### src/rtl/fft_loader.sv
// fft_loader: writer side of the FFT working memory.
// Takes a valid/ready stream of real ADC samples and sign-extends each one
// into a {re, im} word. It writes that word to the bit-reversed address of
// the sample index. After a full frame it pulses fft_start, then stalls
// input until the FFT reports done.
//
// state | meaning
// LOAD  | accepting samples, one RAM write per accept
// START | last write on the bus; fft_start pulses next cycle
// WAIT  | frame handed to the FFT, input stalled until fft_done
module fft_loader #(
  parameter int width = 16,
  parameter int nlog2 = 11
) (
  input  logic                 clk,
  input  logic                 reset,
  input  logic [width-6:0]     sample_in,
  input  logic                 sample_valid,
  output logic                 sample_ready,
  output logic                 we,
  output logic [nlog2-1:0]     adr,
  output logic [2*width-1:0]   wd,
  output logic                 fft_start,
  input  logic                 fft_done,
  output logic [15:0]          drop_cnt
);

  typedef enum logic [1:0] {LOAD, START, WAIT} state_t;

  state_t               state_q, state_d;
  logic [nlog2-1:0]     count_q, count_d;
  logic                 ready_q, ready_d;
  logic                 we_q, we_d;
  logic [nlog2-1:0]     adr_q, adr_d;
  logic [2*width-1:0]   wd_q, wd_d;
  logic                 fft_start_q, fft_start_d;
  logic [15:0]          drop_q, drop_d;

  logic                 accept;
  logic                 last_idx;
  logic [nlog2-1:0]     count_rev;

  assign accept   = sample_valid & ready_q;
  assign last_idx = &count_q;

  // Bit-reverse the sample index to get the RAM address
  always_comb begin
    count_rev = '0;
    for (int i = 0; i < nlog2; i++) begin
      count_rev[i] = count_q[nlog2-1-i];
    end
  end

  // Next-state and registered-output logic for the frame FSM
  always_comb begin
    state_d     = state_q;
    count_d     = count_q;
    ready_d     = ready_q;
    we_d        = 1'b0;
    adr_d       = adr_q;
    wd_d        = wd_q;
    fft_start_d = 1'b0;
    unique case (state_q)
      LOAD: begin
        ready_d = 1'b1;
        if (accept) begin
          we_d    = 1'b1;
          adr_d   = count_rev;
          // re half carries the sign-extended sample, im half is zero
          wd_d    = {{5{sample_in[width-6]}}, sample_in, {width{1'b0}}};
          count_d = count_q + nlog2'(1);
          if (last_idx) begin
            ready_d = 1'b0;
            state_d = START;
          end
        end
      end
      START: begin
        ready_d     = 1'b0;
        fft_start_d = 1'b1;
        state_d     = WAIT;
      end
      WAIT: begin
        ready_d = 1'b0;
        if (fft_done) begin
          ready_d = 1'b1;
          state_d = LOAD;
        end
      end
      default: begin
        ready_d = 1'b0;
        state_d = LOAD;
      end
    endcase
  end

  // Saturating count of samples offered while stalled
  always_comb begin
    drop_d = drop_q;
    if (sample_valid && !ready_q && (drop_q != 16'hFFFF)) begin
      drop_d = drop_q + 16'd1;
    end
  end

  // State and output registers with synchronous reset
  always_ff @(posedge clk) begin
    if (reset) begin
      state_q     <= LOAD;
      count_q     <= '0;
      ready_q     <= 1'b0;
      we_q        <= 1'b0;
      adr_q       <= '0;
      wd_q        <= '0;
      fft_start_q <= 1'b0;
      drop_q      <= '0;
    end else begin
      state_q     <= state_d;
      count_q     <= count_d;
      ready_q     <= ready_d;
      we_q        <= we_d;
      adr_q       <= adr_d;
      wd_q        <= wd_d;
      fft_start_q <= fft_start_d;
      drop_q      <= drop_d;
    end
  end

  assign sample_ready = ready_q;
  assign we           = we_q;
  assign adr          = adr_q;
  assign wd           = wd_q;
  assign fft_start    = fft_start_q;
  assign drop_cnt     = drop_q;

endmodule

### config.mk
export PLATFORM = ihp-sg13g2
export DESIGN_NAME = fft_loader
export DESIGN_NICKNAME = d
export VERILOG_FILES = /design/src/rtl/fft_loader.sv
export SDC_FILE = /design/constraint.sdc
export NUM_CORES = 1
export LEC_CHECK = 0
export ABC_AREA = 1
export BUFFER_PORTS_ARGS = -buffer_cell sg13g2_buf_2
export CORE_MARGIN = 20
export CORE_UTILIZATION = 57
export CTS_CLUSTER_DIAMETER = 50
export CTS_CLUSTER_SIZE = 5
export DETAILED_ROUTE_END_ITERATION = 6
export PLACE_DENSITY = 0.89
export REMOVE_ABC_BUFFERS = 1
export SLEW_MARGIN = 0
export SYNTH_ARGS = -nofsm -noshare
export SYNTH_HDL_FRONTEND = slang
export SYNTH_SLANG_ARGS = --single-unit
### constraint.sdc
create_clock -name clk -period 4.79 [get_ports clk]
set_clock_uncertainty 0.15 [all_clocks]
set_input_delay 1.1975 -clock clk [delete_from_list [all_inputs] [get_ports clk]]
set_output_delay 1.1975 -clock clk [all_outputs]
set_load 0.005 [all_outputs]
==> PnR_summary.wiki, run 1 <==
{| class="wikitable"
! Metric !! Value
|-
| First-pass iteration count of the detailed router || 4
|-
| Transition at the pin with the smallest max-transition slack || 0.264 ns
|-
| Post-synthesis average cell area || 15.0 um^2
|-
| Post-route Metal2 wirelength || ~5 mm
|-
| Count of filler cells inserted in the layout || roughly 370
|-
| Min-Delay Path Class || flop to flop
|-
| Metal3 WL post-DR || about 3.6 mm
|-
| Worst-case hold slack || approximately 0.12 ns
|-
| Most common cell in the netlist || sg13g2_dfrbpq_1
|-
| Detailed-route wire length || 8.75 mm
|-
| Placeable core region || 7930 um^2
|-
| Internal Pwr Total || between 0.7 and 0.8 mW
|-
| Primary flip-flop cell chosen by synthesis mapping || sg13g2_dfrbpq_1
|-
| Total clock sinks || 54
|-
| Final sum of negative setup slack || 0 ns
|-
| TritonCTS Buffers || 9
|-
| YS warnings || 1
|-
| Routability-driven placement congestion ratio || around 0.52
|-
| Data arrival time of the worst path || around 2.5 ns
|-
| Ant. Diodes || 0
|-
| Root cell of the clock tree || sg13g2_buf_4
|-
| Die extent in x || ~130 um
|-
| TritonCTS clock tree || built
|-
| Initial antenna violation count || 0
|-
| Net total in the final layout || 454
|-
| Area overhead of the layout relative to synthesis || 21.7%
|-
| Clock period minus worst slack || roughly 2.5 ns
|-
| Area enclosed by the die boundary || around 17000 um^2
|-
| Number of nets still failing antenna checks after routing || 0
|-
| Worst setup path category || input pin to flop
|-
| Max-capacitance violation count || 0
|-
| Maximum frequency from static timing analysis || between 0.4 and 0.5 GHz
|-
| Global route overflow || 0
|-
| DRT iter0 DRCs || 81
|-
| Synth Cell Area || between 4000 and 5000 um^2
|-
| Initial Util || approximately 60%
|-
| Maximum number of pins on one net before global-route repair || 9
|-
| Tap cells || 0
|-
| Worst-skew pair later-pin latency || between 0.2 and 0.25 ns
|-
| Setup repair bufs after CTS || 0
|-
| Max Fanout on Critical Path || 6
|-
| Number of ports placed on the die boundary || between 70 and 80
|-
| # DRC || 0
|-
| Post-Synthesis Cells || between 300 and 400
|-
| CP startpoint kind || input pin
|-
| Ratio of total power to cell area || ~140 nW/um^2
|-
| Multiplexer fraction of the synthesized cell area || 0%
|-
| Psw || between 0.1 and 0.15 mW
|-
| Clock slew at the register clock pins of the worst setup and hold paths || 0.05 ns
|-
| Sequential fraction of design power || around three quarters
|-
| Number of H-tree branching levels || 3
|-
| Total of flip-flops plus latches after synthesis || 54
|-
| Final hold violation count || 0
|-
| Routed Metal4 length || around 130 um
|-
| Compound-Gate Fraction of Synth Area || 11.6%
|-
| Number of setup violations in the final report || 0
|-
| Maximum ir drop on the vdd rail || around 1.5 mV
|-
| Number of port buffers || 60
|-
| Reg2reg path depth || 12
|-
| Switching share of power || 15.2%
|-
| Number of placement rows || 23
|-
| CP Capture Type || flop
|-
| DPL Wire Length || roughly 7.2 mm
|-
| Synth top area share || a little under three fifths
|-
| Via-per-instance ratio || slightly below 5
|-
| Proportion of layout cells with a drive suffix above 1 || about 18%
|-
| Cell count of the worst hold path || 1
|-
| Overall routing resource usage || 7.06%
|-
| Simple-gate portion of the synthesized area || approximately a fifth
|-
| Fraction of the yosys area taken by sequential cells || 55.3%
|-
| Required time of the critical path || about 4.8 ns
|-
| Post_cts resized || 0
|-
| Vias || around 2200
|-
| Leading post-synthesis cells by cell area || sg13g2_dfrbpq_1 55%, sg13g2_a21oi_1 7.0%, sg13g2_inv_1 5.2%, sg13g2_buf_1 4.7%, sg13g2_o21ai_1 4.4%
|-
| Xor-xnor portion of the synthesized cell area || 0.910%
|-
| Final Cycle Share || between 50 and 60%
|-
| Dominant combinational cell family by area after synthesis || simple AND/OR/NAND/NOR gates
|-
| Cell area after layout || ~5800 um^2
|-
| Synth top cells by count || 54 x sg13g2_dfrbpq_1, 46 x sg13g2_inv_1, 37 x sg13g2_a21oi_1, 31 x sg13g2_buf_1, 28 x sg13g2_nand2_1
|-
| Wire length of the first global-routing pass || about 14 mm
|-
| Max Slew Vio Count || 0
|-
| Vertical die dimension || approximately 130 um
|-
| Number of distinct standard cells referenced by the synthesized netlist || 25
|-
| Total placed instance area || about 5700 um^2
|-
| Result of the run || finished, final reports clean
|-
| Setup repair after global routing missed its margin || false
|-
| Max-slew headroom || 89.5%
|-
| Clock power share || between 10% and 20%
|-
| Leak pwr || approximately 160 nW
|-
| Via count of the first global-routing pass || 2170
|-
| Routed wire per std cell || 19.9 um
|-
| Number of buffers on the longest clock path || 2
|-
| Combinational share of power || around 6%
|-
| Number of max-fanout violations in the final report || 0
|-
| Number of buffers added to fix hold violations after cts || 0
|-
| Area leader, netlist || sg13g2_dfrbpq_1
|}
[path summary, 6_finish.rpt]
kind                       startpoint                        to  slack (ns)
min           state_q[1]$_SDFFE_PP0P_      fft_start$_SDFF_PP0_        0.12
max                      sample_valid  count_q[10]$_SDFFE_PP0P_        2.30
max reg2reg  drop_cnt[0]$_SDFFE_PP0P_  drop_cnt[3]$_SDFFE_PP0P_        2.84
min reg2reg   state_q[1]$_SDFFE_PP0P_      fft_start$_SDFF_PP0_        0.12
[kinds of logic after synthesis]
logic type	count (synthesis)
simple gates	117
compound gates	61
xor+xnor	3
other cells	2
flops	54
buf+inv	81
[routing by layer]
| layer | vias to the layer above | global-route usage, % | part of all wire, % |
|---|---|---|---|
| Metal3 | 32 | 10.1 | 41 |
| Metal1 | 1219 | - | - |
| Metal2 | 915 | 19.4 | 58 |
| Metal5 | - | 0 | 0 |
| Metal4 | 0 | 0 | 1.5 |
[power groups by stage]
stage | registers (mW) | logic [mW] | clock network, mW
after floorplan | 0.638 | 0.0242 | 0
after global placement | 0.638 | 0.0477 | 0
after detailed placement | 0.639 | 0.0492 | 0
after CTS | 0.630 | 0.0496 | 0.169
after global routing | 0.631 | 0.0578 | 0.182
final | 0.630 | 0.0507 | 0.162
[through the flow]
stage	std cells	power, mW	setup slack, ns	utilization, %
5_1_grt	439	0.870	2.21	73.4
3_3_place_gp	428	0.686	2.20	71.6
2_1_floorplan	352	0.662	1.47	-
4_1_cts	439	0.849	2.33	73.4
3_5_place_dp	428	0.688	2.09	71.6
6_report	439	0.843	2.30	73.4
[cell type report]
cell class                      count  area, um^2  area share, %
Timing Repair Buffer               76         660           11.3
Multi-Input combinational cell    181        1610           27.6
Clock buffer                        9         131           2.24
Inverter                           47         258           4.43
Sequential cell                    54        2650           45.4
Tie cell                           70         508           8.73
Clock inverter                      2        10.9          0.187
[registers in the layout, summed over array words and instances, names as in the netlist]
| register | cells |
|---|---|
| we | 1 |
| adr | 11 |
| fft_start | 1 |
| state_q | 2 |
| drop_cnt | 16 |
| count_q | 11 |
| sample_ready | 1 |
| wd | 11 |
[critical path: stages]
cell            delay [ns]
sg13g2_buf_2          0.06
sg13g2_nand3_1        0.12
sg13g2_nor2_1         0.22
sg13g2_nand2_2        0.12
sg13g2_nor3_2         0.11
sg13g2_nand3_1        0.14
sg13g2_nor2_1         0.13
sg13g2_nand2_1        0.10
sg13g2_inv_1          0.07
sg13g2_nand2_2        0.07
sg13g2_o21ai_1        0.09
sg13g2_a21oi_1        0.04
[cells in the final DEF, fill, tap and decap left out, types with 3 or more instances in the layout]
cell             instances
sg13g2_nand4_1           4
sg13g2_nand3_1          21
sg13g2_nand2b_1          3
sg13g2_buf_4             9
sg13g2_tiehi            54
sg13g2_nand2_1          28
sg13g2_nand2_2           4
sg13g2_nor4_1            3
sg13g2_o21ai_1          23
sg13g2_tielo            16
sg13g2_inv_1            48
sg13g2_nor2b_1           5
sg13g2_a21oi_1          37
sg13g2_buf_2            60
sg13g2_buf_1            16
sg13g2_nor3_1           17
sg13g2_nor2_1           26
sg13g2_dfrbpq_1         54
sg13g2_nor3_2            3
No activity file was read; power rests on OpenSTA's default activity.
==> inputs of run 2 (changes only) <==
--- a/config.mk
+++ b/config.mk
@@ -8,11 +8,11 @@
 export ABC_AREA = 1
 export BUFFER_PORTS_ARGS = -buffer_cell sg13g2_buf_2
 export CORE_MARGIN = 20
-export CORE_UTILIZATION = 57
+export CORE_UTILIZATION = 53
 export CTS_CLUSTER_DIAMETER = 50
 export CTS_CLUSTER_SIZE = 5
 export DETAILED_ROUTE_END_ITERATION = 6
-export PLACE_DENSITY = 0.89
+export PLACE_DENSITY = 0.83
 export REMOVE_ABC_BUFFERS = 1
 export SLEW_MARGIN = 0
 export SYNTH_ARGS = -nofsm -noshare
==> constraint.sdc (replaced) <==
create_clock -name clk -period 2.45 [get_ports clk]
set_clock_uncertainty 0.15 [all_clocks]
set_input_delay 0.6125 -clock clk [delete_from_list [all_inputs] [get_ports clk]]
set_output_delay 0.6125 -clock clk [all_outputs]
set_load 0.005 [all_outputs]
==> PnR_summary.wiki, run 2 (same netlist as run 1, synthesis figures left out) <==
{| class="wikitable"
! Metric !! Value
|-
| TritonCTS Buffers || 9
|-
| Number of buffers added to fix hold violations after cts || 0
|-
| Worst setup timing slack at the placement stage || ~0.43 ns
|-
| Via count of the first global-routing pass || between 2000 and 2500
|-
| Vertical die dimension || between 100 and 150 um
|-
| Cell-by-cell listing of the critical path || nand2_2 -> nor3_2 -> nand3_1 -> nor3_1 -> nand3_1 -> nor3_1 -> nand3_1 -> buf_1 -> nand3_1 -> nand2_1 -> nor2b_1
|-
| Number of ports placed on the die boundary || 77
|-
| Min-Delay Path Class || flop to flop
|-
| Routed wire per std cell || slightly below 20 um
|-
| CP startpoint kind || flop
|-
| DPL Wire Length || around 7.1 mm
|-
| Max-slew headroom || 90.1%
|-
| Maximum number of pins on one net before global-route repair || 9
|-
| Commonest cells after routing, fill and taps aside || 60 x sg13g2_buf_2, 54 x sg13g2_dfrbpq_1, 54 x sg13g2_tiehi, 48 x sg13g2_inv_1, 37 x sg13g2_a21oi_1
|-
| Worst setup path category || flop to flop
|-
| Ratio of total power to cell area || between 200 and 300 nW/um^2
|-
| Number of buffers on the longest clock path || 2
|-
| Max Fanout on Critical Path || 6
|-
| Number of placement rows || 24
|-
| Via-per-instance ratio || a little over 5
|-
| DRT iter0 DRCs || between 100 and 150
|-
| CP Capture Type || flop
|-
| Post-route Metal2 wirelength || about 4.6 mm
|-
| Proportion of layout cells with a drive suffix above 1 || roughly 18%
|-
| PnR worst setup slack || 0.646 ns
|-
| Initial Util || a little under three fifths
|-
| Final Cycle Share || 73.6%
|-
| Metal3 WL post-DR || 3.81 mm
|-
| Area overhead of the layout relative to synthesis || 22.1%
|-
| First-pass iteration count of the detailed router || 4
|-
| Result of the run || finished, final reports clean
|-
| Worst-case hold slack || approximately 0.12 ns
|-
| Overall routing resource usage || approximately 6.7%
|-
| Total clock sinks || 54
|-
| Worst-skew pair later-pin latency || roughly 0.23 ns
|-
| Number of max-fanout violations in the final report || 0
|-
| Post_cts resized || 0
|-
| Root cell of the clock tree || sg13g2_buf_4
|-
| Setup repair bufs after CTS || 0
|-
| Maximum ir drop on the vdd rail || just over 3 mV
|-
| TritonCTS clock tree || built
|-
| Data arrival time of the worst path || 1.76 ns
|-
| Required time of the critical path || ~2.4 ns
|-
| Initial antenna violation count || 0
|-
| # DRC || 0
|-
| Die extent in x || ~140 um
|-
| Non-filler cells in the finished layout || 442
|-
| Max-capacitance violation count || 0
|-
| Most common cell after layout, fill and taps aside || sg13g2_buf_2
|-
| Number of port buffers || 60
|-
| Count of filler cells inserted in the layout || around 450
|-
| Placed Instances || approximately 430
|-
| Critical path's largest stage delay || between 0.2 and 0.25 ns
|-
| Clock period minus worst slack || approximately 1.8 ns
|-
| Leak pwr || just under 200 nW
|-
| Detailed-route wire length || between 8 and 9 mm
|-
| Slowest cell on the critical path || sg13g2_dfrbpq_1
|-
| Transition at the pin with the smallest max-transition slack || 0.248 ns
|-
| Buffer and inverter count on the worst path || 1
|-
| Maximum frequency from static timing analysis || 0.554 GHz
|-
| Clock slew at the register clock pins of the worst setup and hold paths || around 0.050 ns
|-
| Number of nets still failing antenna checks after routing || 0
|-
| Setup repair after global routing missed its margin || false
|-
| Tap cells || 0
|-
| Wire length of the first global-routing pass || around 14 mm
|-
| Most frequent CP cell || sg13g2_nand3_1
|-
| Number of flip-flops in the largest register || 16
|-
| Overall power || ~1.6 mW
|-
| Area enclosed by the die boundary || 18200 um^2
|-
| Vias || between 2000 and 2500
|-
| Number of H-tree branching levels || 3
|-
| Global route overflow || 0
|-
| Cell family contributing the most delay on the critical path || simple AND/OR/NAND/NOR gates
|-
| Net total in the final layout || about 460
|-
| Placeable core region || ~8600 um^2
|-
| Max Slew Vio Count || 0
|-
| Routability-driven placement congestion ratio || ~0.56
|-
| Number of setup violations in the final report || 0
|-
| Final hold violation count || 0
|-
| Routed Metal4 length || between 150 and 200 um
|-
| Ant. Diodes || 0
|}
[run 2: changes by cell type in the layout (fill, tap and decap cells not counted)]
cell	before	now
sg13g2_buf_1	16	19
[run 2: worst paths after layout]
check / to / depth (start not counted) / startpoint / slack (ns)
setup / recovery: drop_cnt[9]$_SDFFE_PP0P_ / 11 / drop_cnt[0]$_SDFFE_PP0P_ / 0.65
hold / removal: fft_start$_SDFF_PP0_ / 1 / state_q[1]$_SDFFE_PP0P_ / 0.12
setup reg to reg: drop_cnt[9]$_SDFFE_PP0P_ / 11 / drop_cnt[0]$_SDFFE_PP0P_ / 0.65
hold reg to reg: fft_start$_SDFF_PP0_ / 1 / state_q[1]$_SDFFE_PP0P_ / 0.12
[run 2: per-layer routing]
metal	track usage [%]	share of wire (%)	up-vias
Metal1	-	-	1229
Metal2	17.4	53	962
Metal3	10.2	45	39
Metal4	0	2.0	0
Metal5	0	0	-
[run 2: final cells by class]
class | instances | area (um^2) | area share (%)
Clock buffer | 9 | 131 | 2.24
Clock inverter | 2 | 10.9 | 0.186
Inverter | 47 | 258 | 4.41
Multi-Input combinational cell | 181 | 1610 | 27.5
Sequential cell | 54 | 2650 | 45.3
Tie cell | 70 | 508 | 8.69
Timing Repair Buffer | 79 | 682 | 11.7
[run 2: report_power, final]
group | total [mW] | switching (mW) | internal, mW
clock | 0.313 | 0.175 | 0.138
sequential | 1.23 | 0.0110 | 1.22
combinational | 0.100 | 0.0606 | 0.0395
[run 2: worst register-to-register path: stages, from the launching register on]
cell and delay [ns]:
sg13g2_dfrbpq_1 0.22, sg13g2_nand2_2 0.08, sg13g2_nor3_2 0.14, sg13g2_nand3_1 0.20, sg13g2_nor3_1 0.13, sg13g2_nand3_1 0.10, sg13g2_nor3_1 0.10, sg13g2_nand3_1 0.18
sg13g2_buf_1 0.17, sg13g2_nand3_1 0.05, sg13g2_nand2_1 0.07, sg13g2_nor2b_1 0.08
[run 2: stage by stage]
| stage | setup TNS [ns] | utilization (%) | area [um^2] |
|---|---|---|---|
| after floorplan | -0.701 | - | 5020 |
| after global placement | 0 | 66.5 | 5700 |
| after detailed placement | 0 | 66.5 | 5700 |
| after CTS | 0 | 68.1 | 5840 |
| after global routing | 0 | 68.1 | 5840 |
| final | 0 | 68.1 | 5840 |
==> inputs of run 3 (changes only) <==
--- a/config.mk
+++ b/config.mk
@@ -5,7 +5,7 @@
 export SDC_FILE = /design/constraint.sdc
 export NUM_CORES = 1
 export LEC_CHECK = 0
-export ABC_AREA = 1
+export ABC_AREA = 0
 export BUFFER_PORTS_ARGS = -buffer_cell sg13g2_buf_2
 export CORE_MARGIN = 20
 export CORE_UTILIZATION = 53
==> constraint.sdc (replaced) <==
create_clock -name clk -period 1.83 [get_ports clk]
set_clock_uncertainty 0.15 [all_clocks]
set_input_delay 0.4575 -clock clk [delete_from_list [all_inputs] [get_ports clk]]
set_output_delay 0.4575 -clock clk [all_outputs]
set_load 0.005 [all_outputs]
==> PnR_summary.wiki, run 3 <==
{| class="wikitable"
! Metric !! Value
|-
| Result of the run || finished, final reports clean
|-
| Number of placement rows || 24
|-
| Maximum ir drop on the vdd rail || between 3 and 4 mV
|-
| Max Fanout on Critical Path || 6
|-
| Via count of the first global-routing pass || 2169
|-
| Number of H-tree branching levels || 3
|-
| Count of filler cells inserted in the layout || between 400 and 500
|-
| # DRC || 0
|-
| Required time of the critical path || around 1.8 ns
|-
| Flop2flop setup slack || approximately 0.45 ns
|-
| Worst setup timing slack at the placement stage || 0.211 ns
|-
| Non-filler cells in the finished layout || 413
|-
| Combinational share of power || approximately 4.3%
|-
| Number of ports placed on the die boundary || slightly below 80
|-
| Tap cells || 0
|-
| CP Capture Type || flop
|-
| Clock slew at the register clock pins of the worst setup and hold paths || 0.05 ns
|-
| Number of nets still failing antenna checks after routing || 0
|-
| Commonest cells after routing, fill and taps aside || 61 x sg13g2_buf_2, 54 x sg13g2_dfrbpq_1, 54 x sg13g2_tiehi, 47 x sg13g2_nand2_1, 38 x sg13g2_a21oi_1
|-
| Final sum of negative setup slack || 0 ns
|-
| Psw || approximately 0.3 mW
|-
| Max-slew headroom || about 88%
|-
| Number of buffers added to fix hold violations after cts || 0
|-
| Setup repair bufs after CTS || 0
|-
| Synth top cells by count || 54 x sg13g2_dfrbpq_1, 47 x sg13g2_nand2_1, 38 x sg13g2_a21oi_1, 34 x sg13g2_buf_1, 22 x sg13g2_nor2_1
|-
| Ant. Diodes || 0
|-
| Area enclosed by the die boundary || between 15000 and 20000 um^2
|-
| Placeable core region || between 8000 and 9000 um^2
|-
| Global route overflow || 0
|-
| Post-Synthesis Cells || ~290
|-
| Total of flip-flops plus latches after synthesis || 54
|-
| Root cell of the clock tree || sg13g2_buf_4
|-
| CP startpoint kind || flop
|-
| Metal3 WL post-DR || ~3.5 mm
|-
| Area overhead of the layout relative to synthesis || 22.1%
|-
| Primary flip-flop cell chosen by synthesis mapping || sg13g2_dfrbpq_1
|-
| Routed wire per std cell || around 21 um
|-
| Routed Metal4 length || between 150 and 200 um
|-
| Leak pwr || between 150 and 200 nW
|-
| Slowest cell on the critical path || sg13g2_nand4_1
|-
| Number of flip-flops in the largest register || 16
|-
| Number of max-fanout violations in the final report || 0
|-
| Wire length of the first global-routing pass || 13.3 mm
|-
| Internal Pwr Total || roughly 1.8 mW
|-
| Worst setup path category || flop to flop
|-
| Leading post-synthesis cells by cell area || sg13g2_dfrbpq_1 55%, sg13g2_a21oi_1 7.2%, sg13g2_nand2_1 7.1%, sg13g2_buf_1 5.2%, sg13g2_nor2_1 3.3%
|-
| Critical path's largest stage delay || approximately 0.30 ns
|-
| Synth top area share || 55.3%
|-
| Routability-driven placement congestion ratio || around 0.51
|-
| Cell-by-cell listing of the critical path || nand4_1 -> or4_1 -> nor3_2 -> mux2_1
|-
| Die extent in x || about 140 um
|-
| Setup repair after global routing missed its margin || false
|-
| Cell family contributing the most delay on the critical path || simple AND/OR/NAND/NOR gates
|-
| Buffer and inverter count on the worst path || 0
|-
| Clock power share || about a fifth
|-
| Number of distinct standard cells referenced by the synthesized netlist || 30
|-
| Switching share of power || between 10% and 20%
|-
| Vertical die dimension || around 140 um
|-
| Data arrival time of the worst path || approximately 1.3 ns
|-
| Total clock sinks || 54
|-
| Transition at the pin with the smallest max-transition slack || between 0.2 and 0.3 ns
|-
| Ratio of total power to cell area || roughly 360 nW/um^2
|-
| Most common cell after layout, fill and taps aside || sg13g2_buf_2
|-
| DRT iter0 DRCs || slightly above 100
|-
| Worst-skew pair later-pin latency || approximately 0.23 ns
|-
| Final hold violation count || 0
|-
| TritonCTS Buffers || 9
|-
| Maximum number of pins on one net before global-route repair || 9
|-
| Number of port buffers || 60
|-
| DPL Wire Length || approximately 6.9 mm
|-
| Vias || between 2000 and 2500
|-
| Number of buffers on the longest clock path || 2
|-
| Clock period minus worst slack || ~1.4 ns
|-
| TritonCTS clock tree || built
|-
| Initial antenna violation count || 0
|-
| First-pass iteration count of the detailed router || 4
|-
| Sequential fraction of design power || between 70% and 80%
|-
| Overall routing resource usage || between 6 and 7%
|-
| PnR worst setup slack || between 0.4 and 0.5 ns
|-
| Post_cts resized || 0
|-
| Max-capacitance violation count || 0
|-
| Most common cell in the netlist || sg13g2_dfrbpq_1
|-
| Proportion of layout cells with a drive suffix above 1 || between 10% and 20%
|-
| Placed Instances || approximately 400
|-
| Post-route Metal2 wirelength || ~4.8 mm
|-
| Net total in the final layout || 428
|-
| Detailed-route wire length || 8.54 mm
|-
| YS warnings || 1
|-
| Synth Cell Area || 4780 um^2
|-
| Final Cycle Share || 75.2%
|-
| Max Slew Vio Count || 0
|-
| Initial Util || 55.8%
|-
| Post-synthesis average cell area || ~16 um^2
|-
| Fraction of the yosys area taken by sequential cells || a little under three fifths
|-
| Maximum frequency from static timing analysis || 0.727 GHz
|-
| Number of setup violations in the final report || 0
|-
| Min-Delay Path Class || flop to flop
|-
| Area leader, netlist || sg13g2_dfrbpq_1
|-
| Via-per-instance ratio || about 5.1
|}
-- run 3: changes by cell type in the layout (fill, tap and decap cells not counted), sizes merged, moves of 4 or more --
cell and change:
mux2 +5, nand4 +4, nor4 +5, o21ai -15, nor3 -9, xnor2 +6, nand3 -14, inv -38
nand2 +15
-- run 3: through the flow --
| stage | power (mW) | hold WS [ns] | utilization (%) | area (um^2) |
|---|---|---|---|---|
| 2_1_floorplan | 1.68 | 0.127 | - | 5020 |
| 3_3_place_gp | 1.73 | 0.134 | 66.4 | 5700 |
| 3_5_place_dp | 1.73 | 0.139 | 66.4 | 5700 |
| 4_1_cts | 2.15 | 0.153 | 68.1 | 5840 |
| 5_1_grt | 2.20 | 0.172 | 68.1 | 5840 |
| 6_report | 2.13 | 0.152 | 68.1 | 5840 |
-- run 3: path summary, 6_finish.rpt --
| kind | startpoint | endpoint | cells after the start |
|---|---|---|---|
| setup / recovery | drop_cnt[5]$_SDFFE_PP0P_ | drop_cnt[12]$_SDFFE_PP0P_ | 4 |
| hold / removal | adr[6]$_SDFFE_PP0P_ | adr[6]$_SDFFE_PP0P_ | 2 |
| setup reg to reg | drop_cnt[5]$_SDFFE_PP0P_ | drop_cnt[12]$_SDFFE_PP0P_ | 4 |
| hold reg to reg | adr[6]$_SDFFE_PP0P_ | adr[6]$_SDFFE_PP0P_ | 2 |
-- run 3: power groups by stage --
stage / clock [mW] / combinational, mW / sequential (mW)
after floorplan: 0 / 0.0378 / 1.64
after global placement: 0 / 0.0875 / 1.64
after detailed placement: 0 / 0.0894 / 1.64
after CTS: 0.439 / 0.0897 / 1.62
after global routing: 0.477 / 0.106 / 1.62
final: 0.419 / 0.0923 / 1.62
-- run 3: area by class of cell --
class	count	area, um^2	share of cell area (%)
inverter	9	49.0	0.839
multi-input combinational	191	1820	31.2
sequential	54	2650	45.3
clock inverter	2	10.9	0.186
tie	70	508	8.70
clock buffer	9	131	2.24
timing repair buffer	78	677	11.6
-- run 3: kinds of logic (layout without fill, tap and decap cells) --
logic type | Yosys count | count (layout) | synth area share [%]
AOI/OAI and AO/OA | 47 | 47 | 8.99
buffers and inverters | 44 | 98 | 6.37
other | 2 | 70 | 0.303
and+or+nand+nor | 131 | 131 | 24.7
xor gates and xnor gates | 8 | 8 | 2.43
DFF | 54 | 54 | 55.3
muxes | 5 | 5 | 1.90
-- run 3: per-layer routing --
metal	vias up	share of wire (%)	GRT usage [%]
Metal1	1175	-	-
Metal2	918	57	17.6
Metal3	28	41	9.85
Metal4	0	1.9	0
Metal5	-	0	0
-- run 3: worst register-to-register path, delay by kind of cell, from the launching register on --
family,cells,stage delay [ns]
flip-flops,1,0.24
multiplexers,1,0.17
AND/OR/NAND/NOR,3,0.71
